File: src/rtl/ecc_pkg.sv
// ecc_pkg: shared definitions for the extended-Hamming (SECDED) decoder.
//   calc_m()        number of Hamming check bits for K information bits
//   calc_syndrome() XOR of the indices of the set bits 1..n of a codeword
//   correct_cw()    invert the codeword bit addressed by the syndrome
//   extract_q()     gather the information bits from non-power-of-2 positions
//   lane_res_t      per-lane decode result {q, syndrome, parity, sb_err, db_err}
// Functions work on maximum-width vectors; callers pass the real codeword
// length and narrow the results with a size cast.
package ecc_pkg;

    localparam int unsigned MAX_K = 64;
    localparam int unsigned MAX_M = 7;
    localparam int unsigned MAX_N = MAX_K + MAX_M;
    localparam int unsigned QIW   = $clog2(MAX_K);
    localparam int unsigned CIW   = $clog2(MAX_N + 1);

    // Bit 0 holds the overall parity p0, bits 1..MAX_N the Hamming positions.
    typedef logic [MAX_N:0] cw_t;

    typedef struct packed {
        logic [MAX_K-1:0] q;
        logic [MAX_M-1:0] syndrome;
        logic             parity;
        logic             sb_err;
        logic             db_err;
    } lane_res_t;

    // Smallest m with 2**m >= m + k + 1.
    function automatic int unsigned calc_m(input int unsigned k);
        int unsigned m;
        m = 0;
        for (int unsigned i = 1; i < 32; i++) begin
            if (m == 0 && (32'd1 << i) >= i + k + 1) begin
                m = i;
            end
        end
        return m;
    endfunction

    function automatic logic [MAX_M-1:0] calc_syndrome(input cw_t cw, input int unsigned n);
        logic [MAX_M-1:0] s;
        s = '0;
        for (int unsigned i = 1; i <= MAX_N; i++) begin
            if (i <= n && cw[i[CIW-1:0]]) begin
                s ^= MAX_M'(i);
            end
        end
        return s;
    endfunction

    function automatic cw_t correct_cw(input cw_t cw, input logic [MAX_M-1:0] s, input logic en);
        cw_t r;
        r = cw;
        if (en && (32'(s) <= MAX_N)) begin
            r[s] = ~r[s];
        end
        return r;
    endfunction

    function automatic logic [MAX_K-1:0] extract_q(input cw_t cw, input int unsigned n);
        logic [MAX_K-1:0] q;
        int unsigned      j;
        q = '0;
        j = 0;
        for (int unsigned i = 1; i <= MAX_N; i++) begin
            if (i <= n && (i & (i - 1)) != 0 && j < MAX_K) begin
                q[j[QIW-1:0]] = cw[i[CIW-1:0]];
                j++;
            end
        end
        return q;
    endfunction

endpackage

File: src/rtl/ecc_dec_lane.sv
// ecc_dec_lane: combinational SECDED decode of one codeword.
//   cw_i      codeword, n+1 bits, p0 at LSB (P0_LSB=1) or MSB (P0_LSB=0)
//   q_o       corrected information bits
//   syn_o     Hamming syndrome (m bits)
//   parity_o  XOR of all codeword bits
//   sb_err_o  single-bit error, corrected in q_o
//   db_err_o  double-bit error, q_o uncorrected
module ecc_dec_lane import ecc_pkg::*; #(
    parameter int unsigned K      = 8,
    parameter bit          P0_LSB = 1'b1,
    localparam int unsigned M     = calc_m(K),
    localparam int unsigned N     = M + K
) (
    input  logic [N:0]   cw_i,
    output logic [K-1:0] q_o,
    output logic [M-1:0] syn_o,
    output logic         parity_o,
    output logic         sb_err_o,
    output logic         db_err_o
);

    cw_t       cw_norm;
    cw_t       cw_fix;
    lane_res_t res_full;
    logic      unused_res;

    always_comb begin
        // Normalise so that Hamming position j always sits at bit j.
        cw_norm = '0;
        if (P0_LSB) begin
            cw_norm[N:0] = cw_i;
        end else begin
            cw_norm[N:0] = {cw_i[N-1:0], cw_i[N]};
        end
        res_full          = '0;
        res_full.parity   = ^cw_i;
        res_full.syndrome = calc_syndrome(cw_norm, N);
        res_full.sb_err   = res_full.parity & (|res_full.syndrome);
        res_full.db_err   = ~res_full.parity & (|res_full.syndrome);
        cw_fix            = correct_cw(cw_norm, res_full.syndrome, res_full.sb_err);
        res_full.q        = extract_q(cw_fix, N);
    end

    assign q_o      = res_full.q[K-1:0];
    assign syn_o    = res_full.syndrome[M-1:0];
    assign parity_o = res_full.parity;
    assign sb_err_o = res_full.sb_err;
    assign db_err_o = res_full.db_err;

    // Upper bits of the generic result are always zero for this K.
    assign unused_res = ^{res_full.q, res_full.syndrome};

endmodule

File: src/rtl/ecc_dec_pipe.sv
// ecc_dec_pipe: multi-lane pipelined SECDED decoder with valid/ready streaming,
// saturating error counters and a sticky first-uncorrectable-error log.
//   clk_i, rst_ni               clock, async active-low reset
//   s_valid_i/s_ready_o         input handshake; s_data_i LANES codewords, s_tag_i sideband
//   m_valid_o/m_ready_i         output handshake; m_data_o corrected data, m_tag_o tag
//   m_syndrome_o                per-lane {syndrome,parity} (P0_LSB=1) or {parity,syndrome}
//   m_sb_err_o/m_db_err_o       per-lane corrected / uncorrectable flags
//   cnt_clr_i, sb_cnt_o, db_cnt_o   error statistics (counted on output handshake)
//   log_clr_i, log_valid_o, log_tag_o, log_lane_o, log_syndrome_o   error log
module ecc_dec_pipe import ecc_pkg::*; #(
    parameter int unsigned K       = 8,
    parameter int unsigned LANES   = 2,
    parameter bit          P0_LSB  = 1'b1,
    parameter bit          PIPE    = 1'b1,
    parameter int unsigned TAG_W   = 8,
    parameter int unsigned CNT_W   = 16,
    localparam int unsigned M      = calc_m(K),
    localparam int unsigned N      = M + K,
    localparam int unsigned SW     = M + 1,
    localparam int unsigned LW     = (LANES > 1) ? $clog2(LANES) : 1
) (
    input  logic                   clk_i,
    input  logic                   rst_ni,
    input  logic                   s_valid_i,
    output logic                   s_ready_o,
    input  logic [LANES*(N+1)-1:0] s_data_i,
    input  logic [TAG_W-1:0]       s_tag_i,
    output logic                   m_valid_o,
    input  logic                   m_ready_i,
    output logic [LANES*K-1:0]     m_data_o,
    output logic [LANES*SW-1:0]    m_syndrome_o,
    output logic [LANES-1:0]       m_sb_err_o,
    output logic [LANES-1:0]       m_db_err_o,
    output logic [TAG_W-1:0]       m_tag_o,
    input  logic                   cnt_clr_i,
    output logic [CNT_W-1:0]       sb_cnt_o,
    output logic [CNT_W-1:0]       db_cnt_o,
    input  logic                   log_clr_i,
    output logic                   log_valid_o,
    output logic [TAG_W-1:0]       log_tag_o,
    output logic [LW-1:0]          log_lane_o,
    output logic [SW-1:0]          log_syndrome_o
);

    localparam int unsigned PW = $clog2(LANES + 1);
    localparam int unsigned AW = CNT_W + PW;
    localparam logic [CNT_W-1:0] CNT_MAX = '1;

    typedef struct packed {
        logic [LANES*K-1:0]  q;
        logic [LANES*SW-1:0] syn;
        logic [LANES-1:0]    sb;
        logic [LANES-1:0]    db;
        logic [TAG_W-1:0]    tag;
    } beat_t;

    // ---------------- decode ----------------
    beat_t dec_beat;

    for (genvar i = 0; i < LANES; i++) begin : g_lane
        logic [M-1:0] syn;
        logic         par;
        ecc_dec_lane #(
            .K      (K),
            .P0_LSB (P0_LSB)
        ) u_lane (
            .cw_i     (s_data_i[i*(N+1) +: N+1]),
            .q_o      (dec_beat.q[i*K +: K]),
            .syn_o    (syn),
            .parity_o (par),
            .sb_err_o (dec_beat.sb[i]),
            .db_err_o (dec_beat.db[i])
        );
        assign dec_beat.syn[i*SW +: SW] = P0_LSB ? {syn, par} : {par, syn};
    end

    assign dec_beat.tag = s_tag_i;

    // ---------------- pipeline ----------------
    logic  out_load;
    logic  st_valid;
    beat_t st_beat;
    logic  out_valid;
    beat_t out_beat;

    assign out_load = ~out_valid | m_ready_i;

    if (PIPE) begin : g_pipe
        logic  s1_valid;
        beat_t s1_beat;

        always_ff @(posedge clk_i or negedge rst_ni) begin
            if (!rst_ni) begin
                s1_valid <= 1'b0;
                s1_beat  <= '0;
            end else if (s_ready_o) begin
                s1_valid <= s_valid_i;
                s1_beat  <= dec_beat;
            end
        end

        // Stage 1 may accept whenever its current content moves on.
        assign s_ready_o = ~s1_valid | out_load;
        assign st_valid  = s1_valid;
        assign st_beat   = s1_beat;
    end else begin : g_nopipe
        assign s_ready_o = out_load;
        assign st_valid  = s_valid_i;
        assign st_beat   = dec_beat;
    end

    always_ff @(posedge clk_i or negedge rst_ni) begin
        if (!rst_ni) begin
            out_valid <= 1'b0;
            out_beat  <= '0;
        end else if (out_load) begin
            out_valid <= st_valid;
            out_beat  <= st_beat;
        end
    end

    assign m_valid_o    = out_valid;
    assign m_data_o     = out_beat.q;
    assign m_syndrome_o = out_beat.syn;
    assign m_sb_err_o   = out_beat.sb;
    assign m_db_err_o   = out_beat.db;
    assign m_tag_o      = out_beat.tag;

    // ---------------- statistics ----------------
    logic          hs;
    logic [PW-1:0] sb_pop;
    logic [PW-1:0] db_pop;

    assign hs = out_valid & m_ready_i;

    always_comb begin
        sb_pop = '0;
        db_pop = '0;
        for (int unsigned i = 0; i < LANES; i++) begin
            sb_pop += PW'(out_beat.sb[i]);
            db_pop += PW'(out_beat.db[i]);
        end
    end

    function automatic logic [CNT_W-1:0] sat_add(input logic [CNT_W-1:0] c, input logic [PW-1:0] p);
        logic [AW-1:0] sum;
        sum = AW'(c) + AW'(p);
        if (sum > AW'(CNT_MAX)) begin
            return CNT_MAX;
        end
        return sum[CNT_W-1:0];
    endfunction

    always_ff @(posedge clk_i or negedge rst_ni) begin
        if (!rst_ni) begin
            sb_cnt_o <= '0;
            db_cnt_o <= '0;
        end else if (cnt_clr_i) begin
            // Clear wins: errors of a simultaneous handshake are dropped.
            sb_cnt_o <= '0;
            db_cnt_o <= '0;
        end else if (hs) begin
            sb_cnt_o <= sat_add(sb_cnt_o, sb_pop);
            db_cnt_o <= sat_add(db_cnt_o, db_pop);
        end
    end

    // ---------------- error log ----------------
    logic          log_take;
    logic          db_found;
    logic [LW-1:0] db_lane;
    logic [SW-1:0] db_syn;

    always_comb begin
        db_found = 1'b0;
        db_lane  = '0;
        db_syn   = '0;
        for (int unsigned i = 0; i < LANES; i++) begin
            if (!db_found && out_beat.db[i]) begin
                db_found = 1'b1;
                db_lane  = LW'(i);
                db_syn   = out_beat.syn[i*SW +: SW];
            end
        end
    end

    // A clear in the same cycle as a new error re-arms and captures at once.
    assign log_take = hs & db_found & (~log_valid_o | log_clr_i);

    always_ff @(posedge clk_i or negedge rst_ni) begin
        if (!rst_ni) begin
            log_valid_o    <= 1'b0;
            log_tag_o      <= '0;
            log_lane_o     <= '0;
            log_syndrome_o <= '0;
        end else if (log_take) begin
            log_valid_o    <= 1'b1;
            log_tag_o      <= out_beat.tag;
            log_lane_o     <= db_lane;
            log_syndrome_o <= db_syn;
        end else if (log_clr_i) begin
            log_valid_o    <= 1'b0;
            log_tag_o      <= '0;
            log_lane_o     <= '0;
            log_syndrome_o <= '0;
        end
    end

endmodule
File: config.mk
export PLATFORM = ihp-sg13g2
export DESIGN_NAME = ecc_dec_pipe
export DESIGN_NICKNAME = d
export VERILOG_FILES = /design/src/rtl/ecc_pkg.sv /design/src/rtl/ecc_dec_lane.sv /design/src/rtl/ecc_dec_pipe.sv
export SDC_FILE = /design/constraint.sdc
export NUM_CORES = 1
export LEC_CHECK = 0
export BUFFER_PORTS_ARGS = -buffer_cell sg13g2_buf_2
export CORE_MARGIN = 30
export CORE_UTILIZATION = 51
export CTS_BUF_LIST = sg13g2_buf_16
export DETAILED_ROUTE_END_ITERATION = 8
export GPL_ROUTABILITY_DRIVEN = 1
export PLACE_DENSITY = 0.8
export SETUP_SLACK_MARGIN = 0.15
export SLEW_MARGIN = 25
export SYNTH_ARGS = -nofsm -noshare
export SYNTH_HDL_FRONTEND = slang
export SYNTH_SLANG_ARGS = --single-unit
File: constraint.sdc
create_clock -name clk_i -period 1.3 [get_ports clk_i]
set_input_delay 0.065 -clock clk_i [delete_from_list [all_inputs] [get_ports clk_i]]
set_output_delay 0.065 -clock clk_i [all_outputs]
set_load 0.05 [all_outputs]
==> results of run 1 <==
-- power by group --
| part | internal (W) | switching, W |
|---|---|---|
| Clock | 0.00545 | 0.00177 |
| Combinational | 0.00110 | 0.00194 |
| Sequential | 0.00620 | 0.000363 |
| Total | 0.0128 | 0.00407 |
-- what timing repair did --
action                                 in CTS  in global routing
endpoints found under the hold margin      10                  0
gates resized for setup                    29                 25
cloned                                      0                  0
setup buffers                              38                 30
setup endpoints to repair                  47                 56
pin swaps                                  20                 26
hold buffers                               10                  0
-- cells by family after synthesis --
family / share of synthesized area (%)
and+or+nand+nor: 15.6
AOI/OAI and AO/OA: 11.0
DFF: 53.2
muxes: 9.62
xor gates and xnor gates: 7.19
buffers and inverters: 3.33
-- per-layer routing --
metal   global-route usage, %  up-vias  wire [um]
Metal4                  0.804        6       2090
Metal3                   12.4      282      11800
Metal1                      -     2934          -
Metal2                   20.5     2823      14500
Metal5                      0        -         21
-- stage by stage --
stage | cell area (sq um) | utilization [%] | TNS (ps) | total power [W] | std cells
CTS | 16100 | 72.8 | 0 | 0.0167 | 917
global route | 16400 | 74.2 | -913 | 0.0173 | 947
finish | 16400 | 74.2 | -143 | 0.0168 | 947
global placement | 13200 | 59.9 | -109 | 0.00933 | 817
floorplan | 11800 | - | -877 | 0.00841 | 628
detailed placement | 13200 | 59.9 | -487 | 0.00942 | 817
-- critical path: stages, from the launching register on --
cell	delay, ps
dfrbpq_2	210
o21ai_1	110
a21oi_2	90
nand4_1	170
buf_1	120
buf_1	80
nor3_2	170
nand3_1	160
o21ai_1	90
nor2_1	50
-- area by class of cell --
class	instances	area (sq um)	area share [%]
Clock buffer	49	2220	13.6
Clock inverter	3	16.3	0.0997
Inverter	20	111	0.676
Multi-Input combinational cell	451	5210	31.8
Sequential cell	125	6150	37.6
Timing Repair Buffer	299	2670	16.3
-- sequential cells by signal, indices dropped and copies added, names as in the netlist --
name and cells:
sb_cnt_o 16, m_valid_o 1, m_sb_err_o 2, m_data_o 16, m_syndrome_o 10, log_valid_o 1, db_cnt_o 16, log_syndrome_o 5
m_db_err_o 2, log_lane_o 1, m_tag_o 8, g_pipe.s1_valid 1, log_tag_o 8, g_pipe.s1_beat 38
-- final timing paths --
path | slack (ps) | endpoint | depth (start not counted) | startpoint
worst max-delay path | -80 | sb_cnt_o[13] | 9 | m_sb_err_o[1]
worst min-delay path | 40 | g_pipe.s1_beat[27] | 1 | rst_ni
worst max register to register | -80 | sb_cnt_o[13] | 9 | m_sb_err_o[1]
worst min register to register | 280 | g_pipe.s1_beat[34] | 2 | g_pipe.s1_beat[34]
max in group asynchronous | 790 | sb_cnt_o[1] | 3 | rst_ni
min in group clk_i | 50 | g_pipe.s1_beat[32] | 3 | s_data_i[19]
-- cell usage in the layout (no fill, tap or decap), types with 3 or more instances in the layout --
master,netlist,final
dfrbpq_2,0,15
inv_1,20,22
nor2_1,32,25
nor2b_1,13,9
o21ai_1,60,60
dfrbpq_1,125,110
a21oi_1,42,27
nor2b_2,0,4
buf_2,5,145
nor3_2,0,10
dlygate4sd3_1,0,10
a22oi_1,6,6
xnor2_1,45,45
nor2_2,0,7
buf_16,0,49
buf_4,0,6
nand3_1,23,23
a21oi_2,0,15
a221oi_1,11,11
buf_8,2,6
nand4_1,6,6
and4_1,11,9
nand2_1,60,58
xor2_1,12,12
and3_1,5,5
nand2b_1,16,16
nor4_1,3,3
nor3_1,14,4
buf_1,25,132
a21o_1,9,9
mux2_1,61,61
and2_1,19,16
and2_2,0,3
==> results.md, run 1 <==
- Status: finished with violations
- Failing checks: fanout limit, setup timing
- # H-tree levels: 5
- CP Class: reg -> reg
- I/O Pins: 127
- Total number of vias: 6045
- Mean area per synthesized cell: about 18 sq um
- Initial antenna violation count: 0
- First-iteration detailed-routing DRC count: 404
- GPL Wtd Cong: ~0.55
- Yosys warning count: 1
- Cells after Synth: 628
- Number of remaining DRC errors: 0
- Pre-Repair DR Iteration Count: 5
- Global-route wire length before repair: 41600 um
- CP arrival: approximately 1500 ps
- Least-Margin Pin Slew: around 280 ps
- Peak VDD IR: 14.6 mV
- Final Setup Violations: 2
- Fill cell count: 836
- Commonest cells in the netlist: dfrbpq_1 (125), mux2_1 (61), nand2_1 (60), o21ai_1 (60), xnor2_1 (45)
- CTS sink cnt: 125
- Worst hold path class: in -> async
- Total track usage: 8.18%
- Port Buffers: 126
- Worst slack at placement: -81.8 ps
- FF+latch count, synth: 125
- Seq/Total Area, Yosys: 53.2%
- Top cell type's share of synthesized area: 53.2%
- Synth cell types: 27
- Row cnt: 39
- Fmax: 0.727 GHz
- WL/cell: 29.9 um
- Layout Nets: 986
- Num CTS Buffers: 49
- Clock skew: 6.91 ps
- Slew margin rel.: approximately nine tenths
- WHS: a little under 40 ps
- CTS Buffer Depth: 3
- Die area: 0.0442 sq mm
- Synth area leader: dfrbpq_1
- Max-fanout violation count: 1
- Leakage power figure: between 500 and 600 nW
- Worst Setup Start Kind: flip-flop
- DRT Wirelength: 28300 um
- Max-cap violations: 0
- Total nets after synthesis: 668
- Core Region: 0.0221 sq mm
- RSZ-0062 raised after global routing: true
- Ant diodes: 0
- Synth Cell Area: 0.0115 sq mm
- Required @ worst endpoint: 1470 ps
- Final antenna-violating net count: 0
- Pwr dens: between 1000 and 1500 mW/mm^2
- Fin. Hold Viols: 0
- CTS tree: built
- Final Cycle Share: 106%
- CTS root buf: buf_16
- Vias in the first global route: 5907
- Tmin final: roughly 1400 ps
- Area contributors post-synth: dfrbpq_1 (53%), mux2_1 (9.6%), xnor2_1 (5.7%)
- Main synth FF type: dfrbpq_1
- Worst-path maximum fanout: 5
- Chip height: 210 um
- Post-DP HPWL: 19700 um
- Remaining global-route overflow: 0
- Fraction of layout cells with a size suffix above 1: 28.2%
- Vias per cell: between 6 and 7
- Initial core utilization: 52.1%
- P&R area growth vs syn: 42.4%
- Pins Over Slew Limit: 0
- Largest net degree at the start of global routing: 17
- Setup ws final: -76.4 ps
- # Taps: 0
- DIE WIDTH: ~210 um
- Crit path capture type: flip-flop
- Reg clk slew, reported paths: about 20 ps
- Top-count cell post-synth: dfrbpq_1
- Worst skew pair latency: approximately 280 ps
No activity file was read; power rests on OpenSTA's default activity.
==> run 2: changes to the inputs <==
- SYNTH_HIERARCHICAL: not set -> 1
==> results.md, run 2 <==
- Row cnt: 39
- Top-count cell post-synth: dfrbpq_1
- Chip height: 211 um
- Port Buffers: 126
- CTS root buf: buf_16
- Top cell type's share of synthesized area: a little over half
- Final Setup Violations: 0
- Post-synthesis simple-gate area fraction: 12.4%
- Worst hold path class: in -> reg
- Final antenna-violating net count: 0
- Status: finished with violations
- Util after Layout: 74.2%
- Cells after Synth: 596
- Main synth FF type: dfrbpq_1
- Remaining global-route overflow: 0
- P&R area growth vs syn: 41.8%
- CTS sink cnt: 125
- Layout Nets: 956
- DR WL Metal4: 838 um
- Vias in the first global route: 5487
- Least-Margin Pin Slew: 307 ps
- Total track usage: 7.62%
- Pwr dens: 1040 mW/mm^2
- Total number of vias: 5637
- # H-tree levels: 5
- Ant diodes: 0
- Final Cycle Share: 89.4%
- Initial antenna violation count: 0
- Fmax: 0.860 GHz
- CP Class: reg -> reg
- Final instance area: roughly 0.016 sq mm
- Setup ws final: 138 ps
- CP arrival: 1300 ps
- Initial core utilization: 52.3%
- Failing checks: fanout limit
- RSZ-0062 raised after global routing: true
- Pins Over Slew Limit: 0
- Commonest non-fill, non-tap cell in the layout: buf_1
- Worst slack at placement: -169 ps
- Clock skew: 8.96 ps
- Max-fanout violation count: 1
- Commonest cells in the netlist: dfrbpq_1 (125), mux2_1 (90), xnor2_1 (52)
- I/O Pins: 127
- Global-route wire length before repair: 38900 um
- Synth cell types: 35
- Dpl cells: a little under 800
- WL/cell: 29.3 um
- Worst Setup Start Kind: flip-flop
- Max-cap violations: 0
- Multi-input logic area: just over 0.005 sq mm
- Largest net degree at the start of global routing: 17
- Slew margin rel.: between 80% and 90%
- Most frequent cells in the layout: buf_1 (143), buf_2 (135), dfrbpq_1 (100)
- Vias per cell: 6.13
- Number of remaining DRC errors: 0
- Required @ worst endpoint: 1430 ps
- First-iteration detailed-routing DRC count: 306
- GPL Wtd Cong: 0.562
- Worst-path maximum fanout: 7
- Post-DP Area: 0.0133 sq mm
- FF+latch count, synth: about 130
- Max reg flops: 38
- Largest family of logic cells by synthesized area: multiplexers
- Fin. Hold Viols: 0
- Area contributors post-synth: dfrbpq_1 (53%), mux2_1 (14%), xnor2_1 (6.5%)
- Reg clk slew, reported paths: 20 ps
- # Taps: 0
- Peak VDD IR: just under 10 mV
- DRT Wirelength: 26900 um
- Post-DP HPWL: between 15000 and 20000 um
- CTS Buffer Depth: 3
- WL Metal3: 11500 um
- Post-Layout Cell Count: 920
- Crit path capture type: flip-flop
- Fill cell count: 861
- Mean area per synthesized cell: a little under 20 sq um
- Synth area leader: dfrbpq_1
- Core Region: between 0.02 and 0.025 sq mm
- Xor/xnor share of the synthesized area: between 8 and 9%
- Compound-gate portion of the synthesized area: roughly 7.9%
- Fraction of layout cells with a size suffix above 1: 28.4%
- Yosys warning count: 5
- Synth Cell Area: 0.0116 sq mm
- Tmin final: about 1200 ps
- Leakage power figure: 525 nW
- Worst skew pair latency: a little under 300 ps
- Total nets after synthesis: 636
- WHS: ~93 ps
- Die area: 0.0444 sq mm
- Register area: between 0.006 and 0.007 sq mm
- DRT Metal2 WL: 14600 um
- DIE WIDTH: around 210 um
- Seq/Total Area, Yosys: 52.9%
- CTS tree: built
- Mux cell area share after synthesis: about 15%
- Num CTS Buffers: 49
- Pre-Repair DR Iteration Count: 5
- Top reg by flops: g_pipe.s1_beat
- Max layer used: Metal5
-- run 2: changes by cell type after synthesis, moves of 11 or more --
cell	delta
a21oi_1	-11
inv_1	+15
mux2_1	+29
nand2_1	-32
nor2_1	-12
o21ai_1	-23
-- run 2: logic make-up after synthesis --
group / after synthesis
simple gates: 155
flops: 125
mux: 94
compound gates: 92
buf+inv: 66
xor+xnor: 64
-- run 2: repair_timing --
item                                    CTS  global route
endpoints found under the setup margin   18            39
endpoints found under the hold margin    12             0
resized for setup                         9            25
cloned                                    0             0
setup buffers                             1            65
hold buffers                             11             0
pin swaps                                 1            35
-- run 2: metrics by stage --
step                setup TNS (ps)  total power [W]
finish                           0           0.0170
detailed placement           -1120          0.00961
CTS                              0           0.0169
floorplan                     -912          0.00854
global placement              -319          0.00951
global route                     0           0.0175
-- run 2: critical path, cell delays in order, from the launching register on --
cell and delay, ps:
dfrbpq_2 190, o21ai_1 170, buf_2 140, a21oi_2 120
buf_1 100, nand2_1 50, a22oi_1 80, a221oi_1 160
-- run 2: per-layer routing --
layer	GRT usage (%)	vias up
Metal5	0	-
Metal4	0	2
Metal3	12.1	156
Metal2	19.1	2653
Metal1	-	2826
-- run 2: final cells by class --
class	instances	share of cell area, %
Multi-Input combinational cell	405	31.4
Inverter	36	1.22
Sequential cell	125	37.6
Clock buffer	49	13.5
Clock inverter	6	0.199
Timing Repair Buffer	299	16.1
-- run 2: worst paths after layout --
path                                 start                 end  slack (ps)  depth (start not counted)
max reg2reg                    db_cnt_o[0]         db_cnt_o[6]         140                          7
min in group asynchronous           rst_ni           m_valid_o         180                          2
min                           s_data_i[23]  g_pipe.s1_beat[35]          90                          3
max                            db_cnt_o[0]         db_cnt_o[6]         140                          7
min reg2reg                g_pipe.s1_valid           m_valid_o         280                          1
max in group asynchronous           rst_ni        log_tag_o[1]         690                          3
-- run 2: power breakdown --
part           switching (W)  internal [W]
combinational        0.00195       0.00125
clock                0.00176       0.00546
sequential          0.000363       0.00623
total                0.00407        0.0129
==> run 3: changes to the inputs <==
- CORE_UTILIZATION: 51 -> 25
- PLACE_DENSITY: 0.8 -> 0.45
==> results.md, run 3 (synthesis gave the netlist of run 2 again) <==
- Pwr dens: 1030 mW/mm^2
- Total track usage: 4.74%
- First-iteration detailed-routing DRC count: 144
- Tmin final: between 1000 and 1500 ps
- Initial core utilization: 25.5%
- Required @ worst endpoint: 1460 ps
- Worst skew pair latency: 290 ps
- CP Class: in -> reg
- # H-tree levels: 5
- Reg clk slew, reported paths: 20 ps
- P&R area growth vs syn: 41.8%
- Post-Layout Cell Count: 923
- Fin. Hold Viols: 0
- Global-route wire length before repair: 40900 um
- Peak VDD IR: about 11 mV
- CTS Buffer Depth: 3
- DIE WIDTH: roughly 280 um
- Chip height: 275 um
- Pins Over Slew Limit: 0
- Max-cap violations: 0
- Ant diodes: 0
- Worst Setup Start Kind: input pin
- Max reg flops: 38
- Vias per cell: 5.57
- Clock skew: 7.66 ps
- Final antenna-violating net count: 0
- CTS tree: built
- Final Cycle Share: 87.3%
- # Taps: 0
- Fmax: 0.881 GHz
- Layout Nets: ~960
- Fraction of layout cells with a size suffix above 1: between 20% and 30%
- Die area: 0.0758 sq mm
- RSZ-0062 raised after global routing: true
- Leakage power figure: 1940 nW
- Slew margin rel.: 89.5%
- WHS: 40.1 ps
- Total power draw: 0.0170 W
- Commonest non-fill, non-tap cell in the layout: buf_2
- Post-DP HPWL: ~21000 um
- Worst-path maximum fanout: 5
- WL/cell: between 20 and 30 um
- Largest net degree at the start of global routing: 17
- Least-Margin Pin Slew: roughly 260 ps
- Final Setup Violations: 0
- Num CTS Buffers: 49
- Initial antenna violation count: 0
- Total number of vias: a little over 5k
- Row cnt: 56
- GPL Wtd Cong: 0.532
- Port Buffers: approximately 130
- Top reg by flops: g_pipe.s1_beat
- Vias in the first global route: 5665
- CTS root buf: buf_16
- Pre-Repair DR Iteration Count: 4
- Failing checks: fanout limit
- Number of remaining DRC errors: 0
- Worst hold path class: in -> reg
- DRT Wirelength: 27000 um
- CP arrival: 1300 ps
- Max-fanout violation count: 1
- Most frequent cells in the layout: buf_2 (153), buf_1 (125), dfrbpq_1 (100)
- Setup slack, reg-to-reg: 190 ps
- I/O Pins: 127
- Crit path capture type: flip-flop
- Remaining global-route overflow: 0
- CTS sink cnt: approximately 130
- Status: finished with violations
- Dpl cells: 819
- Core Region: 0.0454 sq mm
[run 3: worst max-delay path: stages]
cell	delay [ps]
buf_2	70
xnor2_1	120
buf_2	120
xor2_1	220
xnor2_1	240
nand3_1	150
nor2b_1	100
mux2_1	120
mux2_1	110
[run 3: worst paths after layout]
| kind | start | endpoint | depth (start not counted) |
|---|---|---|---|
| setup / recovery | s_data_i[7] | g_pipe.s1_beat[8] | 9 |
| hold / removal | log_clr_i | log_valid_o | 3 |
| setup reg to reg | sb_cnt_o[5] | sb_cnt_o[13] | 7 |
| hold reg to reg | g_pipe.s1_valid | m_valid_o | 1 |
| max in group asynchronous | rst_ni | sb_cnt_o[13] | 3 |
| min in group asynchronous | rst_ni | log_syndrome_o[4] | 1 |
[run 3: what timing repair did]
action	in CTS	in global routing
resized for setup	4	20
endpoints found under the setup margin	7	54
hold endpoints to repair	12	0
hold buffers	10	0
pin swaps	2	25
setup buffers	6	31
[run 3: final cells by class]
| class | instances | area (sq um) |
|---|---|---|
| flip-flops and latches | 125 | 6170 |
| inverters | 36 | 201 |
| clock inverters | 8 | 43.5 |
| clock buffers | 49 | 2220 |
| repair buffers | 300 | 2710 |
| multi-input cells | 405 | 5090 |
| fillers | 2873 | 29000 |
[run 3: through the flow]
stage / TNS, ps / instance area (sq um) / worst slack, ps / util (%)
2_1_floorplan: -912 / 11700 / -179 / -
3_3_place_gp: -1000 / 13600 / -82.5 / 29.9
3_5_place_dp: -1040 / 13600 / -86.9 / 29.9
4_1_cts: 0 / 16100 / 153 / 35.4
5_1_grt: 0 / 16400 / 126 / 36.2
6_report: 0 / 16400 / 165 / 36.2
[run 3: layer usage]
metal | vias up | wire [um] | global-route usage [%]
Metal5 | - | 0 | 0
Metal4 | 0 | 39 | 0
Metal3 | 12 | 13300 | 8.44
Metal2 | 2298 | 13600 | 10.7
Metal1 | 2828 | - | -
[run 3: power breakdown]
group | internal, W | switching (W) | total [W]
registers | 0.00623 | 0.000377 | 0.00661
clock network | 0.00547 | 0.00181 | 0.00727
logic | 0.00122 | 0.00184 | 0.00307
total | 0.0129 | 0.00403 | 0.0170
